The PDK used here is ASAP7 with modified .lib files: the timing, capacitance and power values were changed, while the .lef, .gds and wire RC files are unchanged. All results below are for the modified .lib, and differ from what the original PDK gives.

File: config.mk
export PLATFORM = asap7
export DESIGN_NAME = serial_addsub_ctrl
export DESIGN_NICKNAME = d
export VERILOG_FILES = /design/src/rtl/fpu_pkg.sv /design/src/rtl/addsub_digit3.sv /design/src/rtl/serial_addsub_ctrl.sv
export SDC_FILE = /design/constraint.sdc
export NUM_CORES = 1
export LEC_CHECK = 0
export ABC_AREA = 1
export BUFFER_PORTS_ARGS = -buffer_cell BUFx2_ASAP7_75t_R
export CAP_MARGIN = 25
export CELL_PAD_IN_SITES_DETAIL_PLACEMENT = 2
export CELL_PAD_IN_SITES_GLOBAL_PLACEMENT = 2
export CORE_MARGIN = 2
export CORE_UTILIZATION = 39
export CORNER = WC
export CTS_CLUSTER_DIAMETER = 8
export DETAILED_ROUTE_END_ITERATION = 7
export GPL_TIMING_DRIVEN = 0
export HOLD_SLACK_MARGIN = 5.0
export PLACE_DENSITY = 0.89
export SLEW_MARGIN = 25
export SYNTH_ARGS = -nofsm -noshare
export SYNTH_HDL_FRONTEND = slang
export SYNTH_SLANG_ARGS = --single-unit
export WC_NLDM_LIB_FILES = /design/modified/asap7sc7p5t_AO_RVT_SS_nldm_211120.lib /design/modified/asap7sc7p5t_INVBUF_RVT_SS_nldm_220122.lib /design/modified/asap7sc7p5t_OA_RVT_SS_nldm_211120.lib /design/modified/asap7sc7p5t_SIMPLE_RVT_SS_nldm_211120.lib /design/modified/asap7sc7p5t_SEQ_RVT_SS_nldm_220123.lib
File: constraint.sdc
# times in ps, capacitances in fF
create_clock -name clk -period 730 [get_ports clk]
set_clock_uncertainty 5 [all_clocks]
set_input_delay 146 -clock clk [delete_from_list [all_inputs] [get_ports clk]]
set_output_delay 146 -clock clk [all_outputs]
set_load 5 [all_outputs]
File: src/rtl/fpu_pkg.sv
// rtl/fpu_pkg.sv - shared FPU types and constants for the digit-serial add/sub engine
package fpu_pkg;

   typedef enum logic [1:0] {
      IDLE = 2'd0,
      RUN  = 2'd1,
      DONE = 2'd2
   } addsub_state_t;

   localparam int DIGIT_W = 3;

endpackage

File: src/rtl/addsub_digit3.sv
// rtl/addsub_digit3.sv - combinational 3-bit add/sub slice built from three full adders
module addsub_digit3
   import fpu_pkg::*;
(
   input  logic [DIGIT_W-1:0] a,
   input  logic [DIGIT_W-1:0] b,
   input  logic               sub,
   input  logic               cin,
   output logic [DIGIT_W-1:0] sum,
   output logic               cout,
   output logic               c_msb
);

   logic [DIGIT_W:0]   c;
   logic [DIGIT_W-1:0] bx;

   // Subtraction inverts B here; the +1 arrives through cin from the controller.
   assign bx   = b ^ {DIGIT_W{sub}};
   assign c[0] = cin;

   for (genvar i = 0; i < DIGIT_W; i++) begin : g_fa
      assign sum[i]  = a[i] ^ bx[i] ^ c[i];
      assign c[i+1]  = (a[i] & bx[i]) | (c[i] & (a[i] ^ bx[i]));
   end

   // Raw carry out; borrow conversion is left to the controller.
   assign cout  = c[DIGIT_W];
   assign c_msb = c[DIGIT_W-1];

endmodule

File: src/rtl/serial_addsub_ctrl.sv
// rtl/serial_addsub_ctrl.sv - digit-serial add/sub controller with valid/ready and C/V/Z flags
module serial_addsub_ctrl
   import fpu_pkg::*;
#(
   parameter int WIDTH = 24
) (
   input  logic             clk,
   input  logic             rst,
   input  logic             in_valid,
   output logic             in_ready,
   input  logic [WIDTH-1:0] a,
   input  logic [WIDTH-1:0] b,
   input  logic             sub,
   input  logic             abort,
   output logic             out_valid,
   input  logic             out_ready,
   output logic [WIDTH-1:0] result,
   output logic             c_flag,
   output logic             v_flag,
   output logic             z_flag
);

   localparam int N     = WIDTH / DIGIT_W;
   localparam int CNT_W = (N > 1) ? $clog2(N) : 1;
   localparam logic [CNT_W-1:0] LAST = CNT_W'(N - 1);

   if ((WIDTH % DIGIT_W) != 0 || WIDTH < DIGIT_W) begin : g_bad_width
      $error("serial_addsub_ctrl: WIDTH must be a positive multiple of 3");
   end

   addsub_state_t      state;
   logic [WIDTH-1:0]   a_sh;
   logic [WIDTH-1:0]   b_sh;
   logic               sub_r;
   logic               carry;
   logic [CNT_W-1:0]   cnt;

   logic [DIGIT_W-1:0] d_sum;
   logic               d_cout;
   logic               d_cmsb;
   logic [WIDTH-1:0]   res_next;

   assign in_ready = (state == IDLE);

   // Operands are shifted right each digit so the slice always sees bits [2:0].
   addsub_digit3 u_digit (
      .a     (a_sh[DIGIT_W-1:0]),
      .b     (b_sh[DIGIT_W-1:0]),
      .sub   (sub_r),
      .cin   (carry),
      .sum   (d_sum),
      .cout  (d_cout),
      .c_msb (d_cmsb)
   );

   // Result with the current digit merged in, so z_flag sees the final value on the last digit.
   always_comb begin
      res_next = result;
      res_next[int'(cnt) * DIGIT_W +: DIGIT_W] = d_sum;
   end

   // Control FSM plus digit datapath and flag registers.
   always_ff @(posedge clk or posedge rst) begin
      if (rst) begin
         state     <= IDLE;
         a_sh      <= '0;
         b_sh      <= '0;
         sub_r     <= 1'b0;
         carry     <= 1'b0;
         cnt       <= '0;
         result    <= '0;
         c_flag    <= 1'b0;
         v_flag    <= 1'b0;
         z_flag    <= 1'b0;
         out_valid <= 1'b0;
      end else begin
         case (state)
            IDLE: begin
               if (in_valid) begin
                  a_sh  <= a;
                  b_sh  <= b;
                  sub_r <= sub;
                  carry <= sub;
                  cnt   <= '0;
                  state <= RUN;
               end
            end
            RUN: begin
               if (abort) begin
                  state <= IDLE;
               end else begin
                  result <= res_next;
                  carry  <= d_cout;
                  a_sh   <= a_sh >> DIGIT_W;
                  b_sh   <= b_sh >> DIGIT_W;
                  if (cnt == LAST) begin
                     c_flag    <= d_cout ^ sub_r;
                     v_flag    <= d_cmsb ^ d_cout;
                     z_flag    <= (res_next == '0);
                     out_valid <= 1'b1;
                     state     <= DONE;
                  end else begin
                     cnt <= cnt + 1'b1;
                  end
               end
            end
            DONE: begin
               // abort and out_ready both retire the operation; neither needs priority here.
               if (abort || out_ready) begin
                  out_valid <= 1'b0;
                  state     <= IDLE;
               end
            end
            default: begin
               out_valid <= 1'b0;
               state     <= IDLE;
            end
         endcase
      end
   end

endmodule

File: asap7_excerpts/config.mk
# Excerpt of asap7/config.mk
# The design's config.mk overrides what is set with ?=.
export DONT_USE_CELLS          = *x1p*_ASAP7* *xp*_ASAP7*
export DONT_USE_CELLS          += SDF* ICG*
export PLACE_DENSITY ?= 0.60
export MIN_ROUTING_LAYER       ?= M2
export MIN_CLK_ROUTING_LAYER   ?= M4
export MAX_ROUTING_LAYER       ?= M7
File: asap7_excerpts/tech.lef
# Excerpt of asap7/lef/asap7_tech_1x_201209.lef
LAYER M2
  TYPE ROUTING ;
  DIRECTION HORIZONTAL ;
  WIDTH 0.018 ;
  PITCH 0.045 0.036 ;
END M2
LAYER M3
  TYPE ROUTING ;
  DIRECTION VERTICAL ;
  PITCH 0.036 ;
  WIDTH 0.018 ;
END M3
LAYER M4
  TYPE ROUTING ;
  DIRECTION HORIZONTAL ;
  PITCH 0.048 ;
  WIDTH 0.024 ;
END M4
LAYER M5
  TYPE ROUTING ;
  DIRECTION VERTICAL ;
  PITCH 0.048 ;
  WIDTH 0.024 ;
END M5
LAYER M6
  TYPE ROUTING ;
  DIRECTION HORIZONTAL ;
  PITCH 0.064 ;
  WIDTH 0.032 ;
END M6
LAYER M7
  TYPE ROUTING ;
  DIRECTION VERTICAL ;
  PITCH 0.064 ;
  WIDTH 0.032 ;
  TYPE ROUTING ;
  DIRECTION VERTICAL ;
END M7
# Excerpt of asap7/lef/asap7sc7p5t_28_R_1x_220121a.lef
SITE asap7sc7p5t
  CLASS CORE ;
  SIZE 0.054 BY 0.270 ;
END asap7sc7p5t
File: asap7_excerpts/setRC.tcl
# Excerpt of asap7/setRC.tcl
# kohm/um and fF/um, for estimates until the routed wires are extracted.
set_layer_rc -layer M2 -resistance 4.62311E-02 -capacitance 1.84542E-01
set_layer_rc -layer M3 -resistance 3.63251E-02 -capacitance 1.53955E-01
set_layer_rc -layer M4 -resistance 2.03083E-02 -capacitance 1.89434E-01
set_layer_rc -layer M5 -resistance 1.93005E-02 -capacitance 1.71593E-01
set_layer_rc -layer M6 -resistance 1.18619E-02 -capacitance 1.76146E-01
set_layer_rc -layer M7 -resistance 1.25311E-02 -capacitance 1.47030E-01
set_wire_rc -signal -resistance 3.23151E-02 -capacitance 1.73323E-01
set_wire_rc -clock -resistance 5.13971E-02 -capacitance 1.44549E-01
File: asap7_excerpts/modified/cells.lib
/* modified .lib: these are not the original PDK's values */
/* Excerpt of the modified library that the flow read. It holds, for a selection of cell families,
   the type with the most instances after synthesis of run 1. Some cells of the worst setup path
   after layout of run 1 are included. Delay tables are given for some arcs of that path, cut to the
   rows and columns near its slews and loads. Of an arc's conditions, only those that set its delay
   on the path are kept. Further tables are examples, with their first few index points only. Units
   and nominal conditions, the same in each file, are given once. Everything else is left out. */
/* /design/modified/asap7sc7p5t_AO_RVT_SS_nldm_211120.lib (modified) */
library (asap7sc7p5t_AO_RVT_SS_nldm_211120) {
  delay_model : table_lookup;
  capacitive_load_unit (1,ff);
  leakage_power_unit : "1pW";
  time_unit : "1ps";
  voltage_unit : "1V";
  nom_voltage : 0.63;
  lu_table_template (delay_template_7x7_x1) {
    variable_1 : input_net_transition;
    variable_2 : total_output_net_capacitance;
  }
  power_lut_template (power_template_7x7_x1) {
    variable_1 : input_transition_time;
    variable_2 : total_output_net_capacitance;
  }
  cell (AO31x2_ASAP7_75t_R) {
    area : 0.23328;
    pin (Y) {
      direction : output;
      function : "(A1 * A2 * A3) + (B)";
      timing () {
        related_pin : "A2";
        timing_sense : positive_unate;
        timing_type : combinational;
        cell_rise (delay_template_7x7_x1) {
          index_1 ("5, 10, 20, 40");
          index_2 ("1.44, 2.88, 5.76");
          values ( \
            "28.2449, 33.6129, 43.022", \
            "29.4458, 34.8199, 44.2286", \
            "31.7653, 37.1386, 46.5261", \
            "36.202, 41.5765, 50.9981" \
          );
        }
      }
    }
    pin (A1) {
      direction : input;
      capacitance : 0.881371;
    }
    pin (A2) {
      direction : input;
      capacitance : 0.818901;
    }
    pin (A3) {
      direction : input;
      capacitance : 0.810879;
    }
    pin (B) {
      direction : input;
      capacitance : 0.738929;
    }
  }
  cell (AOI21x1_ASAP7_75t_R) {
    area : 0.11664;
    leakage_power () {
      value : 1664.07;
    }
    pin (Y) {
      direction : output;
      function : "(!A1 * !B) + (!A2 * !B)";
      internal_power () {
        related_pin : "B";
        when : "(!A1 * !A2)";
        rise_power (power_template_7x7_x1) {
          index_1 ("5, 10");
          index_2 ("0.36, 0.72, 1.44");
          values ( \
            "0.176574, 0.178736, 0.180839", \
            "0.173531, 0.174677, 0.177654" \
          );
        }
      }
    }
    pin (A1) {
      direction : input;
      capacitance : 0.885327;
    }
    pin (A2) {
      direction : input;
      capacitance : 0.761403;
    }
    pin (B) {
      direction : input;
      capacitance : 0.917061;
    }
  }
}
/* /design/modified/asap7sc7p5t_INVBUF_RVT_SS_nldm_220122.lib (modified) */
library (asap7sc7p5t_INVBUF_RVT_SS_nldm_211120) {
  lu_table_template (delay_template_7x7_x1) {
    variable_1 : input_net_transition;
    variable_2 : total_output_net_capacitance;
  }
  cell (BUFx2_ASAP7_75t_R) {
    area : 0.0729;
    leakage_power () {
      value : 1320.13;
    }
    pin (Y) {
      direction : output;
      function : "A";
      timing () {
        related_pin : "A";
        timing_sense : positive_unate;
        timing_type : combinational;
        cell_rise (delay_template_7x7_x1) {
          index_1 ("20, 40");
          index_2 ("2.88, 5.76, 11.52");
          values ( \
            "28.8397, 36.7687, 52.0946", \
            "34.4366, 42.373, 57.6301" \
          );
        }
      }
    }
    pin (A) {
      direction : input;
      capacitance : 0.541955;
    }
  }
  cell (INVx1_ASAP7_75t_R) {
    area : 0.04374;
    leakage_power () {
      value : 438.438;
    }
    pin (Y) {
      direction : output;
      function : "!A";
    }
    pin (A) {
      direction : input;
      capacitance : 0.532465;
    }
  }
  cell (INVx2_ASAP7_75t_R) {
    area : 0.05832;
    pin (Y) {
      direction : output;
      function : "!A";
      timing () {
        related_pin : "A";
        timing_sense : negative_unate;
        timing_type : combinational;
        cell_rise (delay_template_7x7_x1) {
          index_1 ("40, 80, 160");
          index_2 ("2.88, 5.76, 11.52");
          values ( \
            "26.0429, 36.1645, 54.5015", \
            "34.8508, 49.1032, 69.9361", \
            "46.119, 65.9546, 95.3076" \
          );
        }
      }
    }
    pin (A) {
      direction : input;
      capacitance : 1.02061;
    }
  }
}
/* /design/modified/asap7sc7p5t_OA_RVT_SS_nldm_211120.lib (modified) */
library (asap7sc7p5t_OA_RVT_SS_nldm_211120) {
  lu_table_template (delay_template_7x7_x1) {
    variable_1 : input_net_transition;
    variable_2 : total_output_net_capacitance;
  }
  cell (OAI21x1_ASAP7_75t_R) {
    area : 0.11664;
    leakage_power () {
      value : 1183.71;
    }
    pin (Y) {
      direction : output;
      function : "(!A1 * !A2) + (!B)";
    }
    pin (A1) {
      direction : input;
      capacitance : 1.24417;
    }
    pin (A2) {
      direction : input;
      capacitance : 1.05798;
    }
    pin (B) {
      direction : input;
      capacitance : 1.41275;
    }
  }
  cell (OAI22x1_ASAP7_75t_R) {
    area : 0.1458;
    pin (Y) {
      direction : output;
      function : "(!A1 * !A2) + (!B1 * !B2)";
      timing () {
        related_pin : "A1";
        timing_sense : negative_unate;
        timing_type : combinational;
        when : "(!A2 * B1 * !B2)";
        cell_fall (delay_template_7x7_x1) {
          index_1 ("20, 40, 80");
          index_2 ("0.72, 1.44, 2.88");
          values ( \
            "15.0011, 17.7713, 23.0703", \
            "19.8472, 23.2, 29.0663", \
            "26.2144, 31.0418, 38.8724" \
          );
        }
      }
    }
    pin (A1) {
      direction : input;
      capacitance : 1.19351;
    }
    pin (A2) {
      direction : input;
      capacitance : 1.361;
    }
    pin (B1) {
      direction : input;
      capacitance : 1.08921;
    }
    pin (B2) {
      direction : input;
      capacitance : 1.25655;
    }
  }
}
/* /design/modified/asap7sc7p5t_SIMPLE_RVT_SS_nldm_211120.lib (modified) */
library (asap7sc7p5t_SIMPLE_RVT_SS_nldm_211120) {
  lu_table_template (delay_template_7x7_x1) {
    variable_1 : input_net_transition;
    variable_2 : total_output_net_capacitance;
  }
  power_lut_template (power_template_7x7_x1) {
    variable_1 : input_transition_time;
    variable_2 : total_output_net_capacitance;
  }
  cell (AND2x2_ASAP7_75t_R) {
    area : 0.08748;
    pin (Y) {
      direction : output;
      function : "(A * B)";
      timing () {
        related_pin : "B";
        timing_sense : positive_unate;
        timing_type : combinational;
        cell_rise (delay_template_7x7_x1) {
          index_1 ("20, 40, 80");
          index_2 ("1.44, 2.88, 5.76");
          values ( \
            "27.2758, 31.979, 40.2915", \
            "32.4982, 37.1823, 45.4765", \
            "40.1459, 44.9682, 53.4216" \
          );
        }
      }
    }
    pin (A) {
      direction : input;
      capacitance : 0.55937;
    }
    pin (B) {
      direction : input;
      capacitance : 0.612985;
    }
  }
  cell (AND3x1_ASAP7_75t_R) {
    area : 0.08748;
    leakage_power () {
      value : 874.524;
    }
    pin (Y) {
      direction : output;
      function : "(A * B * C)";
    }
    pin (A) {
      direction : input;
      capacitance : 0.685835;
    }
    pin (B) {
      direction : input;
      capacitance : 0.638916;
    }
    pin (C) {
      direction : input;
      capacitance : 0.637929;
    }
  }
  cell (FAx1_ASAP7_75t_R) {
    area : 0.20412;
    leakage_power () {
      value : 1983.11;
    }
    pin (CON) {
      direction : output;
      function : "(!A * !B) + (!A * !CI) + (!B * !CI)";
      timing () {
        related_pin : "CI";
        timing_sense : negative_unate;
        timing_type : combinational;
        when : "(!A * B)";
        cell_rise (delay_template_7x7_x1) {
          index_1 ("20, 40, 80");
          index_2 ("0.72, 1.44, 2.88, 5.76");
          values ( \
            "31.6928, 41.1212, 59.5909, 96.126", \
            "37.7774, 47.0651, 65.7223, 102.122", \
            "48.5091, 59.5409, 77.9992, 114.746" \
          );
        }
      }
    }
    pin (SN) {
      direction : output;
      function : "(A * B * !CI) + (A * !B * CI) + (!A * B * CI) + (!A * !B * !CI)";
    }
    pin (A) {
      direction : input;
      capacitance : 1.79912;
    }
    pin (B) {
      direction : input;
      capacitance : 1.96855;
    }
    pin (CI) {
      direction : input;
      capacitance : 1.49383;
    }
  }
  cell (NOR2x1_ASAP7_75t_R) {
    area : 0.08748;
    leakage_power () {
      value : 770.942;
    }
    pin (Y) {
      direction : output;
      function : "(!A * !B)";
      timing () {
        related_pin : "B";
        timing_sense : negative_unate;
        timing_type : combinational;
        cell_rise (delay_template_7x7_x1) {
          index_1 ("10, 20, 40, 80");
          index_2 ("0.72, 1.44, 2.88");
          values ( \
            "15.25, 20.6363, 31.1527", \
            "18.6606, 24.0092, 34.6018", \
            "23.1573, 30.3539, 41.7651", \
            "28.7204, 38.1856, 53.6321" \
          );
        }
      }
      internal_power () {
        related_pin : "B";
        rise_power (power_template_7x7_x1) {
          index_1 ("5, 10, 20");
          index_2 ("0.72, 1.44");
          values ( \
            "0.229201, 0.232536", \
            "0.223055, 0.227057", \
            "0.218098, 0.221353" \
          );
        }
      }
    }
    pin (A) {
      direction : input;
      capacitance : 1.09064;
    }
    pin (B) {
      direction : input;
      capacitance : 1.10856;
    }
  }
  cell (OR3x1_ASAP7_75t_R) {
    area : 0.08748;
    leakage_power () {
      value : 829.201;
    }
    pin (Y) {
      direction : output;
      function : "(A) + (B) + (C)";
      timing () {
        related_pin : "A";
        timing_sense : positive_unate;
        timing_type : combinational;
        cell_rise (delay_template_7x7_x1) {
          index_1 ("5, 10");
          index_2 ("0.72, 1.44, 2.88");
          values ( \
            "24.8335, 31.1247, 43.18", \
            "27.0848, 33.407, 45.5191" \
          );
        }
      }
    }
    pin (A) {
      direction : input;
      capacitance : 0.626064;
    }
    pin (B) {
      direction : input;
      capacitance : 0.582429;
    }
    pin (C) {
      direction : input;
      capacitance : 0.583023;
    }
  }
  cell (TIEHIx1_ASAP7_75t_R) {
    area : 0.04374;
    leakage_power () {
      value : 0.891531;
    }
    pin (H) {
      direction : output;
      function : "1";
    }
  }
  cell (XNOR2x2_ASAP7_75t_R) {
    area : 0.16038;
    leakage_power () {
      value : 2197.57;
    }
    pin (Y) {
      direction : output;
      function : "(A * B) + (!A * !B)";
      timing () {
        related_pin : "A";
        timing_sense : negative_unate;
        timing_type : combinational;
        when : "!B";
        cell_fall (delay_template_7x7_x1) {
          index_1 ("20, 40");
          index_2 ("1.44, 2.88");
          values ( \
            "54.8421, 60.3014", \
            "60.8814, 66.3274" \
          );
        }
      }
    }
    pin (A) {
      direction : input;
      capacitance : 0.974366;
    }
    pin (B) {
      direction : input;
      capacitance : 0.927494;
    }
  }
}
/* /design/modified/asap7sc7p5t_SEQ_RVT_SS_nldm_220123.lib (modified) */
library (asap7sc7p5t_SEQ_RVT_SS_nldm_220123) {
  lu_table_template (delay_template_7x7) {
    variable_1 : input_net_transition;
    variable_2 : total_output_net_capacitance;
  }
  power_lut_template (passive_power_template_7x1) {
    variable_1 : input_transition_time;
  }
  cell (DFFASRHQNx1_ASAP7_75t_R) {
    area : 0.37908;
    leakage_power () {
      value : 2522.77;
    }
    pin (QN) {
      direction : output;
      function : "IQN";
      timing () {
        related_pin : "CLK";
        timing_sense : non_unate;
        timing_type : rising_edge;
        cell_rise (delay_template_7x7) {
          index_1 ("10, 20, 40");
          index_2 ("0.72, 1.44, 2.88");
          values ( \
            "83.4333, 92.2305, 106.787", \
            "87.4491, 96.2547, 110.813", \
            "94.947, 103.73, 118.286" \
          );
        }
      }
    }
    pin (CLK) {
      direction : input;
      capacitance : 0.386244;
      internal_power () {
        when : "(!D * !RESETN * !SETN * !QN)";
        rise_power (passive_power_template_7x1) {
          index_1 ("5, 10, 20");
          values ( \
            "0.212268, 0.210696, 0.208206" \
          );
        }
      }
    }
    pin (D) {
      direction : input;
      capacitance : 0.469752;
    }
    pin (RESETN) {
      direction : input;
      capacitance : 0.626582;
    }
    pin (SETN) {
      direction : input;
      capacitance : 0.913505;
    }
    ff (IQN,IQNN) {
      clear : "!SETN";
      clocked_on : "CLK";
      next_state : "!D";
      preset : "!RESETN";
    }
  }
}
# results with the modified .lib
## The excerpt's cells in the synthesized netlist of run 1

Cells by type:

| cell type | number | area (um^2) |
|---|---|---|
| AOI21x1 | 105 | 12.247 |
| NOR2x1 | 93 | 8.136 |
| DFFASRHQNx1 | 83 | 31.464 |
| INVx1 | 57 | 2.493 |
| AND3x1 | 23 | 2.012 |
| BUFx2 | 17 | 1.239 |
| OAI21x1 | 16 | 1.866 |
| OR3x1 | 16 | 1.400 |
| AND2x2 | 9 | 0.787 |
| OAI22x1 | 8 | 1.166 |
| XNOR2x2 | 4 | 0.642 |
| FAx1 | 3 | 0.612 |
| INVx2 | 2 | 0.117 |
| AO31x2 | 1 | 0.233 |
| TIEHIx1 | 1 | 0.044 |
| types not in the excerpt (17) | 71 | 8.194 |
| total | 509 | 72.652 |

## Cell delays on the worst setup path of the routed design of run 1

With extracted wires. A load is pins plus wire; the timer also models wire resistance, so a delay can differ from the table's value at that load.

- Path kind: flip-flop to flip-flop
- Launch clock arrival: 74.0 ps

Arcs:

| cell type | pins | edge in and out | input wire delay (ps) | input slew (ps) | fanout | load (fF) | arc delay (ps) | output arrival (ps) |
|---|---|---|---|---|---|---|---|---|
| DFFASRHQNx1 | CLK to QN | rise to rise | 0.0 | 27.4 | 1 | 0.63 | 89.2 | 163.2 |
| BUFx2 | A to Y | rise to rise | 0.0 | 30.1 | 5 | 5.70 | 39.1 | 202.3 |
| XNOR2x2 | A to Y | rise to fall | 0.4 | 39.0 | 1 | 1.69 | 61.5 | 264.2 |
| FAx1 | CI to CON | fall to rise | 0.1 | 20.2 | 1 | 0.86 | 33.6 | 297.9 |
| INVx1 | A to Y | rise to fall | 0.1 | 66.5 | 1 | 2.09 | 34.0 | 331.9 |
| FAx1 | B to CON | fall to rise | 0.2 | 37.6 | 2 | 1.58 | 51.4 | 383.5 |
| INVx1 | A to Y | rise to fall | 0.1 | 80.8 | 1 | 1.70 | 34.5 | 418.0 |
| FAx1 | CI to CON | fall to rise | 0.2 | 37.3 | 3 | 3.12 | 67.8 | 486.0 |
| FAx1 | CON to SN | rise to fall | 0.0 | 120.5 | 1 | 1.22 | 43.8 | 529.8 |
| INVx2 | A to Y | fall to rise | 0.1 | 64.1 | 9 | 8.38 | 51.4 | 581.4 |
| AND4x1 | B to Y | rise to rise | 4.0 | 76.3 | 2 | 2.25 | 57.8 | 643.2 |
| OAI22x1 | A1 to Y | rise to fall | 0.3 | 38.0 | 1 | 1.33 | 22.1 | 665.6 |
| NOR2x1 | B to Y | fall to rise | 0.1 | 24.1 | 1 | 1.10 | 22.5 | 688.2 |
| AND2x2 | B to Y | rise to rise | 0.2 | 28.6 | 1 | 1.35 | 29.2 | 717.6 |
| AO31x2 | A2 to Y | rise to rise | 0.2 | 14.9 | 1 | 0.66 | 27.7 | 745.5 |

- Arrival time: 745.5 ps
- Required time: 769.7 ps
- Slack: 24.2 ps

# results with the modified .lib
==> run_results.csv, run 1 <==
group,metric,value,unit
sta,period_needed,706,ps
detailed_routing,routed_wl,1770,um
sta,hold_viol,0,
global_routing,overflow,0,
global_routing,grt_max_degree,32,
detailed_routing,drc,0,
place,post-dp-hpwl,1420,um
min_path,hold_path.class,"input port to asynchronous set/reset pin",
power_and_ir_drop,total_power,553,uW
setup_path,endpoint_kind,"flip-flop",
logic_synthesis,syn-cell-area,72.7,um^2
setup_path,arrival,746,ps
sta,rsz0062_at_grt,"false",
detailed_routing,drtAntennaViolNets,0,
final_layout,layout.nets,743,
sta,setup_slack,24.2,ps
logic_synthesis,ys_warn_count,1,
clocking,cts_buffers,9,
sta,maxSlewHeadroom,58.4,%
logic_synthesis,avgSynthCellArea,0.143,um^2
power_and_ir_drop,peakVddDrop,1850,uV
final_layout,antenna_cells,0,
detailed_routing,num_vias,5203,
logic_synthesis,async_flop_share,100,%
setup_path,critPathKind,"flip-flop to flip-flop",
power_and_ir_drop,cellPowerDensity,6310,mW/mm^2
clocking,cts_tree,"built",
setup_path,worst_ep_required_time,770,ps
clocking,clk_pin_slew,30,ps
detailed_routing,drt_iter0_drc,88,
logic_synthesis,yosysTopAreaCell,"DFFASRHQNx1",
floorplanning,core,179,um^2
floorplanning,die_x,17.6,um
logic_synthesis,synthesis.instances,509,
sta,timing.fmax,1420,MHz
floorplanning,rows,49,
flow_run,drv_cap,0,
global_routing,grt_pass1_vias,5313,
logic_synthesis,yosysTopAreaCellShare,43.3,%
place,io_buffer_count,82,
clocking,postCtsSetupBuffers,0,
clocking,insertion_delay,76,ps
place,place.gp.congestion,0.557,
clocking,cts.sinks,83,
logic_synthesis,synthFlopType,"DFFASRHQNx1",
setup_path,cp_max_fo,9,
floorplanning,fp.dieArea,311,um^2
clocking,htree_levels,3,
logic_synthesis,ys_ff_latch,83,
global_routing,grt_use_total,7.15,%
final_layout,drive_gt1_share,23.6,%
detailed_routing,routed_via_density,6.60,
sta,post-route-period-util,96.7,%
power_and_ir_drop,p_leak,0.561,uW
final_layout,syn_to_final_growth,20.5,%
setup_path,cp-start-kind,"flip-flop",
setup_path,r2r_setup_slack,24,ps
place,place_ws,-3.20,ps
status,status,"finished, final reports clean",
floorplanning,chipHeight,17.6,um
final_layout,fillers,1209,
detailed_routing,routedWlPerCell,2.24,um
clocking,cts_buffer_depth,2,
floorplanning,ios,83,
sta,setup_viol,0,
logic_synthesis,seq_area_frac_synth,43.3,%
sta,max_slew.worst_pin.slew,133,ps
logic_synthesis,yosysUniqueCellTypes,32,
global_routing,grt_first_pass_wirelength,2830,um
clocking,root_buffer,"BUFx4",
detailed_routing,first_pass_iters,4,
floorplanning,start_util,40.5,%
logic_synthesis,synthTopCellsByArea,"DFFASRHQNx1, AOI21x1, NOR2x1, INVx1, AND3x1",
sta,drv_slew,0,
-- critical path: stages (launching register included) --
cell         delay, ps
DFFASRHQNx1         89
BUFx2               39
XNOR2x2             61
FAx1                34
INVx1               34
FAx1                51
INVx1               34
FAx1               112
INVx2               51
AND4x1              58
OAI22x1             22
NOR2x1              23
AND2x2              29
AO31x2              28
-- sequential cells by signal, summed over array words and instances (netlist names) --
register,count
result,24
v_flag,1
sub_r,1
z_flag,1
carry,1
b_sh,24
out_valid,1
c_flag,1
a_sh,24
state,2
cnt,3
-- cells in the final DEF (no fill, tap or decap), types with 4 or more instances in the layout --
| master | instances |
|---|---|
| AND2x2 | 9 |
| AND3x1 | 23 |
| AND4x1 | 14 |
| AO21x1 | 19 |
| AOI21x1 | 105 |
| AOI22x1 | 6 |
| BUFx2 | 99 |
| BUFx3 | 6 |
| BUFx4 | 9 |
| BUFx4f | 8 |
| BUFx6f | 5 |
| DFFASRHQNx1 | 83 |
| INVx1 | 56 |
| NOR2x1 | 93 |
| OAI21x1 | 16 |
| OAI22x1 | 8 |
| OR3x1 | 16 |
| TIEHIx1 | 83 |
| XNOR2x2 | 4 |
-- repair_timing --
action	in CTS	in global routing
gates resized for setup	1	0
pin swaps	0	1
setup endpoints to repair	1	1
hold buffers	0	0
endpoints found under the hold margin	0	0
-- power by group --
part	switching, uW	internal [uW]	leakage, uW
clock	33.0	35.6	0.0215
combinational	180	121	0.410
sequential	29.9	152	0.129
-- path summary, 6_finish.rpt --
check,startpoint,cells after the start,end
setup / recovery,sub_r$_DFFE_PP0P_,13,z_flag$_DFFE_PP0P_
hold / removal,rst,2,v_flag$_DFFE_PP0P_
setup reg to reg,sub_r$_DFFE_PP0P_,13,z_flag$_DFFE_PP0P_
hold reg to reg,result[23]$_DFFE_PP0P_,1,result[23]$_DFFE_PP0P_
max in group asynchronous,rst,4,b_sh[11]$_DFFE_PP0P_
min in group clk,b[23],3,b_sh[23]$_DFFE_PP0P_
-- synthesized netlist by cell type, drive strengths merged, types with 2 or more instances --
master     instances
BUF               36
XNOR2              4
INV               62
AND3              24
OR3               16
AOI211             2
NOR2              94
AOI22              6
DFFASRHQN         83
FA                 3
OAI21             16
AOI21            105
OAI22              8
AND2              11
AND4              14
OA21               2
AO21              19
-- layer usage --
metal | share of wire [%] | wire length [um] | track usage [%] | up-vias
M4 | 6.4 | 113 | 2.28 | 62
M5 | 4.5 | 80 | 2.47 | 0
M1 | - | - | - | 1941
M2 | 38 | 671 | 15.0 | 3008
M6 | 0 | 0 | 0 | 0
M3 | 51 | 901 | 15.0 | 192
M7 | 0 | 0 | 0 | -
-- stage by stage --
stage / area (um^2) / setup TNS, ps / cells / hold slack [ps] / util, %
final: 87.6 / 0 / 788 / 71.8 / 48.8
after global routing: 87.6 / 0 / 788 / 66.6 / 48.8
after CTS: 87.6 / 0 / 788 / 69.4 / 48.8
after detailed placement: 85.8 / -3.20 / 773 / 81.9 / 47.8
after global placement: 85.1 / 0 / 771 / 80.9 / 47.4
after floorplan: 76.2 / 0 / 591 / 77.2 / -
-- area by class of cell --
| cell class | instances | area (um^2) | share of cell area, % |
|---|---|---|---|
| Timing Repair Buffer | 84 | 6.62 | 7.56 |
| Sequential cell | 83 | 31.5 | 35.9 |
| Clock buffer | 14 | 1.74 | 1.98 |
| Tie cell | 83 | 3.63 | 4.15 |
| Multi-Input combinational cell | 327 | 34.6 | 39.5 |
| Clock inverter | 1 | 0.0437 | 0.0500 |
| Buffer | 36 | 3.66 | 4.18 |
| Tap cell | 98 | 2.86 | 3.26 |
| Inverter | 62 | 2.97 | 3.40 |
-- cell families after synthesis --
group / Yosys count / share of synthesized area [%]
simple gates: 159 / 19.8
fa+ha+maj: 3 / 0.843
compound gates: 160 / 25.8
buf+inv: 98 / 9.05
other cells: 1 / 0.0602
flops: 83 / 43.3
xor+xnor: 5 / 1.10
No activity file was read; power rests on OpenSTA's default activity.
==> run 2: changes to the inputs <==
--- a/config.mk
+++ b/config.mk
@@ -15,9 +15,10 @@
 export CORNER = WC
 export CTS_CLUSTER_DIAMETER = 8
 export DETAILED_ROUTE_END_ITERATION = 7
+export GPL_ROUTABILITY_DRIVEN = 0
 export GPL_TIMING_DRIVEN = 0
 export HOLD_SLACK_MARGIN = 5.0
-export PLACE_DENSITY = 0.89
+export PLACE_DENSITY_LB_ADDON = 0.05
 export SLEW_MARGIN = 25
 export SYNTH_ARGS = -nofsm -noshare
 export SYNTH_HDL_FRONTEND = slang
# results with the modified .lib
==> run 2 against run 1 <==
Critical path depth unchanged. Count of clock-buffer cells in the layout decreased by 2. Flip-flop and latch count unchanged. Global-route usage decreased by 0.11 points. Largest power group unchanged. Critical path type unchanged. Via count decreased by 2.4%. Sequential power about the same.
==> run_results.csv, run 2 (synthesis results as in run 1) <==
group,metric,value,unit
status,status,"finished, final reports clean",
floorplanning,core,179,um^2
setup_path,r2r_setup_slack,33,ps
floorplanning,fp.dieArea,311,um^2
sta,hold_viol,0,
sta,period_needed,697,ps
final_layout,antenna_cells,0,
global_routing,grt_max_degree,32,
sta,setup_tns,0,ps
detailed_routing,routedWlPerCell,2.20,um
clocking,root_buffer,"BUFx4",
setup_path,path_delay_family,"adder cells",
clocking,cts_buffer_depth,2,
clocking,cts_buffers,9,
sta,maxSlewHeadroom,59.2,%
setup_path,rr_worst_depth,13,
setup_path,cp_slowest_cell,"FAx1",
detailed_routing,routed_via_density,6.44,
power_and_ir_drop,p_int,304,uW
setup_path,cp_common_cell,"FAx1",
setup_path,r2r-start,"sub_r$_DFFE_PP0P_",
sta,setup_viol,0,
setup_path,arrival,740,ps
final_layout,final_util,48.9,%
floorplanning,die_x,17.6,um
detailed_routing,drtAntennaViolNets,0,
power_and_ir_drop,p_comb_share,55.0,%
power_and_ir_drop,seqPwrFrac,33.3,%
setup_path,cp_max_fo,9,
detailed_routing,m4_length,111,um
detailed_routing,drc,0,
clocking,cts_tree,"built",
setup_path,path_cells,"BUFx2 > XNOR2x2 > FAx1 > INVx1 > FAx1 > INVx1 > FAx1 > INVx2 > AND4x1 > OAI22x1 > NOR2x1 > AND2x2 > AO31x2",
detailed_routing,num_vias,5080,
clocking,postCtsSetupBuffers,0,
setup_path,worst_ep_required_time,773,ps
clocking,clk_pin_slew,28,ps
setup_path,cp-start-kind,"flip-flop",
final_layout,top_regs,"a_sh x24, b_sh x24, result x24",
power_and_ir_drop,total_power,547,uW
detailed_routing,first_pass_iters,3,
power_and_ir_drop,p_leak,0.561,uW
clocking,insertion_delay,76,ps
final_layout,final_common_cell,"AOI21x1",
place,post-dp-hpwl,1390,um
setup_path,path_buf_inv,4,
final_layout,final_cell_mix,"AOI21x1, BUFx2, NOR2x1, DFFASRHQNx1, TIEHIx1",
min_path,hold_path.class,"input port to asynchronous set/reset pin",
floorplanning,chipHeight,17.6,um
detailed_routing,routed_wl,1740,um
sta,hold_slack,64.5,ps
flow_run,drv_cap,0,
final_layout,fillers,1206,
power_and_ir_drop,p_sw,242,uW
final_layout,drive_gt1_share,23.6,%
global_routing,overflow,0,
setup_path,critPathKind,"flip-flop to flip-flop",
power_and_ir_drop,cellPowerDensity,6240,mW/mm^2
sta,max_slew.worst_pin.slew,130,ps
sta,timing.fmax,1440,MHz
sta,drv_slew,0,
clocking,cts-hold-fix-buffers,0,
sta,rsz0062_at_grt,"false",
power_and_ir_drop,peakVddDrop,1890,uV
setup_path,reg2reg_to,"z_flag$_DFFE_PP0P_",
clocking,htree_levels,3,
clocking,cts.sinks,83,
global_routing,grt_pass1_vias,5238,
sta,post-route-period-util,95.4,%
floorplanning,start_util,40.5,%
setup_path,worst_path_largest_cell_delay,115,ps
global_routing,grt_first_pass_wirelength,2770,um
power_and_ir_drop,clkPwrFrac,11.7,%
detailed_routing,m2_length,640,um
detailed_routing,drt_iter0_drc,117,
power_and_ir_drop,swShare,44.3,%
detailed_routing,wl_m3,904,um
floorplanning,ios,83,
final_layout,syn_to_final_growth,20.6,%
setup_path,endpoint_kind,"flip-flop",
global_routing,grt_use_total,7.04,%
floorplanning,rows,49,
place,io_buffer_count,82,
final_layout,layout.nets,744,
run 2: cell count changes in the layout (fill, tap and decap cells not counted):
cell    previous run  this run
BUFx12             0         1
BUFx6f             5         3
INVx1             56        57
INVx4              2         3
run 2: worst max path at each step:
stage,slack [ps],depth (start not counted),startpoint,endpoint
2_1_floorplan,71,13,sub_r$_DFFE_PP0P_,z_flag$_DFFE_PP0P_
6_report,33,13,sub_r$_DFFE_PP0P_,z_flag$_DFFE_PP0P_
3_3_place_gp,9,13,sub_r$_DFFE_PP0P_,z_flag$_DFFE_PP0P_
4_1_cts,14,13,sub_r$_DFFE_PP0P_,z_flag$_DFFE_PP0P_
5_1_grt,1,13,sub_r$_DFFE_PP0P_,z_flag$_DFFE_PP0P_
3_5_place_dp,-2,13,sub_r$_DFFE_PP0P_,z_flag$_DFFE_PP0P_
run 2: layer usage:
metal / GRT usage, % / share of wire (%) / vias up
M3: 15.2 / 52 / 185
M2: 14.0 / 37 / 2893
M1: - / - / 1943
M5: 2.39 / 4.6 / 0
M7: 0 / 0 / -
M4: 2.52 / 6.4 / 59
M6: 0 / 0 / 0
run 2: cell type report:
| type | instances | area [um^2] | share of cell area (%) |
|---|---|---|---|
| multi-input cells | 327 | 34.6 | 39.5 |
| flip-flops and latches | 83 | 31.5 | 35.9 |
| repair buffers | 85 | 6.85 | 7.82 |
| plain buffers | 36 | 3.66 | 4.18 |
| tie cells | 83 | 3.63 | 4.14 |
| inverters | 62 | 2.97 | 3.39 |
| well taps | 98 | 2.86 | 3.26 |
| clock buffers | 12 | 1.44 | 1.65 |
| clock inverters | 3 | 0.175 | 0.200 |
run 2: stage by stage:
step | instance area, um^2 | worst slack [ps] | std cells
final | 87.6 | 33.3 | 789
after global routing | 87.6 | 1.07 | 789
after CTS | 87.6 | 13.5 | 789
after detailed placement | 86.0 | -2.18 | 774
after global placement | 85.1 | 8.74 | 771
after floorplan | 76.2 | 70.5 | 591
run 2: power groups by stage:
stage | registers, uW | logic, uW | clock network [uW]
after floorplan | 181 | 251 | 0
after global placement | 184 | 298 | 0
after detailed placement | 185 | 304 | 0
after CTS | 183 | 305 | 65.0
after global routing | 185 | 318 | 68.3
final | 182 | 301 | 64.0
run 2: repair_timing:
action | in CTS | in global routing
hold endpoints to repair | 0 | 0
pin swaps | 0 | 1
setup endpoints to repair | 1 | 1
resized for setup | 1 | 0
==> run 3: changes to the inputs <==
--- a/config.mk
+++ b/config.mk
@@ -5,13 +5,12 @@
 export SDC_FILE = /design/constraint.sdc
 export NUM_CORES = 1
 export LEC_CHECK = 0
-export ABC_AREA = 1
 export BUFFER_PORTS_ARGS = -buffer_cell BUFx2_ASAP7_75t_R
 export CAP_MARGIN = 25
 export CELL_PAD_IN_SITES_DETAIL_PLACEMENT = 2
 export CELL_PAD_IN_SITES_GLOBAL_PLACEMENT = 2
 export CORE_MARGIN = 2
-export CORE_UTILIZATION = 39
+export CORE_UTILIZATION = 42
 export CORNER = WC
 export CTS_CLUSTER_DIAMETER = 8
 export DETAILED_ROUTE_END_ITERATION = 7
==> constraint.sdc (replaced) <==
# times in ps, capacitances in fF
create_clock -name clk -period 850 [get_ports clk]
set_clock_uncertainty 5 [all_clocks]
set_input_delay 170 -clock clk [delete_from_list [all_inputs] [get_ports clk]]
set_output_delay 170 -clock clk [all_outputs]
set_load 5 [all_outputs]
# results with the modified .lib
==> run 3 against run 2 <==
Synthesized area fell by 9.1%. Synthesized cell count fell by 12%. Clock power fell by 16%. Die area fell by 12%. Worst hold slack improved by 15 ps. Global-route usage rose by 0.34 points. Critical path type unchanged. Largest cell class is now registers. Largest power group unchanged. Highest routed layer unchanged.
==> run_results.csv, run 3 <==
group,metric,value,unit
status,status,"finished, final reports clean",
sta,timing.fmax,1300,MHz
sta,drv_slew,0,
clocking,clk_pin_slew,28,ps
logic_synthesis,seq_area_frac_synth,47.6,%
power_and_ir_drop,peakVddDrop,2190,uV
setup_path,cp_max_fo,10,
clocking,cts_resized,0,
sta,max_slew.worst_pin.slew,172,ps
detailed_routing,drc,0,
logic_synthesis,async_flop_share,100,%
final_layout,drive_gt1_share,36.2,%
detailed_routing,routed_wl,1660,um
final_layout,final_util,53.2,%
setup_path,path_cells,"XNOR2x2 > FAx1 > INVx1 > FAx1 > INVx1 > FAx1 > BUFx2 > NOR2x1 > AO21x1 > OA211x2 > AND4x1 > AO22x2",
detailed_routing,first_pass_iters,4,
global_routing,grt_use_total,7.37,%
clocking,cts_tree,"built",
sta,post-route-period-util,90.6,%
place,io_buffer_count,81,
setup_path,cp-start-kind,"flip-flop",
global_routing,overflow,0,
floorplanning,die_x,16.5,um
setup_path,endpoint_kind,"flip-flop",
clocking,postCtsSetupBuffers,0,
logic_synthesis,yosysMostFrequentCell,"DFFASRHQNx1",
clocking,insertion_delay,76,ps
global_routing,m2_usage,14.7,%
detailed_routing,routed_via_density,6.78,
floorplanning,core,152,um^2
clocking,cts_buffer_depth,2,
logic_synthesis,synth-simple-area-share,16.1,%
power_and_ir_drop,cellPowerDensity,6000,mW/mm^2
power_and_ir_drop,seqPwrFrac,34.8,%
global_routing,grt_max_degree,29,
setup_path,cp_slowest_cell,"FAx1",
clocking,root_buffer,"BUFx4",
clocking,cts.sinks,83,
power_and_ir_drop,total_power,484,uW
setup_path,arrival,813,ps
sta,hold_viol,0,
sta,rsz0062_at_grt,"false",
logic_synthesis,synthesis.instances,448,
flow_run,drv_cap,0,
final_layout,fillers,1070,
place,post-dp-hpwl,1310,um
final_layout,layout.nets,682,
logic_synthesis,yosysTopAreaCell,"DFFASRHQNx1",
final_layout,antenna_cells,0,
global_routing,top_usage_layer,"M3",
power_and_ir_drop,p_leak,0.486,uW
setup_path,path_buf_inv,3,
global_routing,m3_usage,16.0,%
min_path,hold_path.class,"flip-flop to flip-flop",
logic_synthesis,synth_commonest_cells,"DFFASRHQNx1, NAND2x1, OA211x2, AOI21x1, INVx1",
logic_synthesis,ys_warn_count,1,
logic_synthesis,synthTopCellsByArea,"DFFASRHQNx1, OA211x2, AOI21x1, NAND2x1, AO21x1",
power_and_ir_drop,p_sw,203,uW
detailed_routing,drt_iter0_drc,141,
detailed_routing,drtAntennaViolNets,0,
global_routing,grt_first_pass_wirelength,2640,um
clocking,cts-hold-fix-buffers,0,
final_layout,top_regs,"a_sh x24, b_sh x24, result x24",
floorplanning,chipHeight,16.5,um
clocking,htree_levels,3,
power_and_ir_drop,swShare,41.9,%
logic_synthesis,syn-cell-area,66.0,um^2
logic_synthesis,ys_ff_latch,83,
detailed_routing,routedWlPerCell,2.30,um
sta,period_needed,770,ps
logic_synthesis,yosysTopAreaCellShare,47.6,%
setup_path,r2r_setup_slack,80,ps
logic_synthesis,avgSynthCellArea,0.147,um^2
logic_synthesis,synth_comb_area_leader,"compound AO/OA/AOI/OAI gates",
setup_path,path_delay_family,"adder cells",
power_and_ir_drop,p_comb_share,54.1,%
logic_synthesis,synth_fa_ha_area_share,0.927,%
sta,setup_viol,0,
clocking,cts_buffers,9,
logic_synthesis,synth_compound_gate_area_share,26.2,%
final_layout,final_cell_area,80.6,um^2
place,post_dp_cell_area,79.0,um^2
logic_synthesis,yosysUniqueCellTypes,34,
final_layout,final_cell_mix,"BUFx2, DFFASRHQNx1, TIEHIx1, NAND2x1, OA211x2",
detailed_routing,num_vias,4873,
sta,maxSlewHeadroom,46.3,%
setup_path,worst_ep_required_time,893,ps
logic_synthesis,synthFlopType,"DFFASRHQNx1",
setup_path,cp_common_cell,"FAx1",
floorplanning,start_util,43.6,%
power_and_ir_drop,clkPwrFrac,11.1,%
power_and_ir_drop,p_int,280,uW
final_layout,syn_to_final_growth,22.0,%
setup_path,worst_path_largest_cell_delay,146,ps
floorplanning,rows,45,
sta,setup_tns,0,ps
global_routing,grt_use_m4,2.72,%
logic_synthesis,synth_xor_area_share,1.21,%
floorplanning,ios,83,
global_routing,grt_pass1_vias,4958,
final_layout,final_common_cell,"BUFx2",
setup_path,critPathKind,"flip-flop to flip-flop",
floorplanning,fp.dieArea,274,um^2
## run 3: changes by cell type in the layout (fill, tap and decap cells not counted), moves of 12 or more
cell,change
AND3x1,-16
AO32x1,+13
AOI21x1,-60
INVx1,-12
NAND2x1,+60
NOR2x1,-75
OA211x2,+47
OA21x2,+17
OAI21x1,-13
## run 3: worst paths after layout
path | cells past startpoint | end | startpoint
worst max-delay path | 12 | z_flag$_DFFE_PP0P_ | sub_r$_DFFE_PP0P_
max in group asynchronous | 4 | a_sh[18]$_DFFE_PP0P_ | rst
worst min-delay path | 1 | b_sh[13]$_DFFE_PP0P_ | b_sh[13]$_DFFE_PP0P_
worst min register to register | 1 | b_sh[13]$_DFFE_PP0P_ | b_sh[13]$_DFFE_PP0P_
worst max register to register | 12 | z_flag$_DFFE_PP0P_ | sub_r$_DFFE_PP0P_
min in group asynchronous | 2 | b_sh[7]$_DFFE_PP0P_ | rst
## run 3: power by group through the flow
stage               Clock (uW)  Sequential (uW)  Combinational [uW]
floorplan                    0              165                 215
global placement             0              170                 260
detailed placement           0              171                 264
CTS                       54.5              169                 265
global route              57.3              171                 275
finish                    53.6              168                 262
## run 3: final cells by class
| cell class | count | area (um^2) | share of cell area [%] |
|---|---|---|---|
| buffer | 37 | 3.03 | 3.76 |
| multi-input combinational | 281 | 29.4 | 36.5 |
| sequential | 83 | 31.5 | 39.1 |
| tap | 90 | 2.62 | 3.26 |
| clock inverter | 3 | 0.160 | 0.199 |
| inverter | 46 | 2.17 | 2.70 |
| tie | 83 | 3.63 | 4.51 |
| clock buffer | 12 | 1.41 | 1.76 |
| timing repair buffer | 84 | 6.69 | 8.31 |
## run 3: metal layers
layer / share of wire [%] / wire, um
M7: 0 / 0
M6: 0 / 0
M5: 3.6 / 59
M4: 7.5 / 125
M3: 53 / 871
M2: 36 / 599
## run 3: logic make-up after synthesis
family	after synthesis
flip-flops	83
XOR/XNOR	5
AO/OA/AOI/OAI	156
adder cells (fa/ha/maj)	3
AND/OR/NAND/NOR	117
other	1
buffers and inverters	83
## run 3: through the flow
step | hold WS [ps] | setup WS [ps] | std cells
after global routing | 82.8 | 43.3 | 719
after global placement | 79.3 | 84.5 | 701
after CTS | 80.5 | 68.8 | 719
after detailed placement | 81.0 | 72.6 | 704
final | 79.5 | 80.1 | 719
after floorplan | 77.0 | 152 | 530
## run 3: worst register-to-register path: stages, from the launching register on
cell and delay (ps):
DFFASRHQNx1 132, XNOR2x2 74, FAx1 30, INVx1 33
FAx1 51, INVx1 37, FAx1 146, BUFx2 76
NOR2x1 25, AO21x1 29, OA211x2 33, AND4x1 41
AO22x2 30
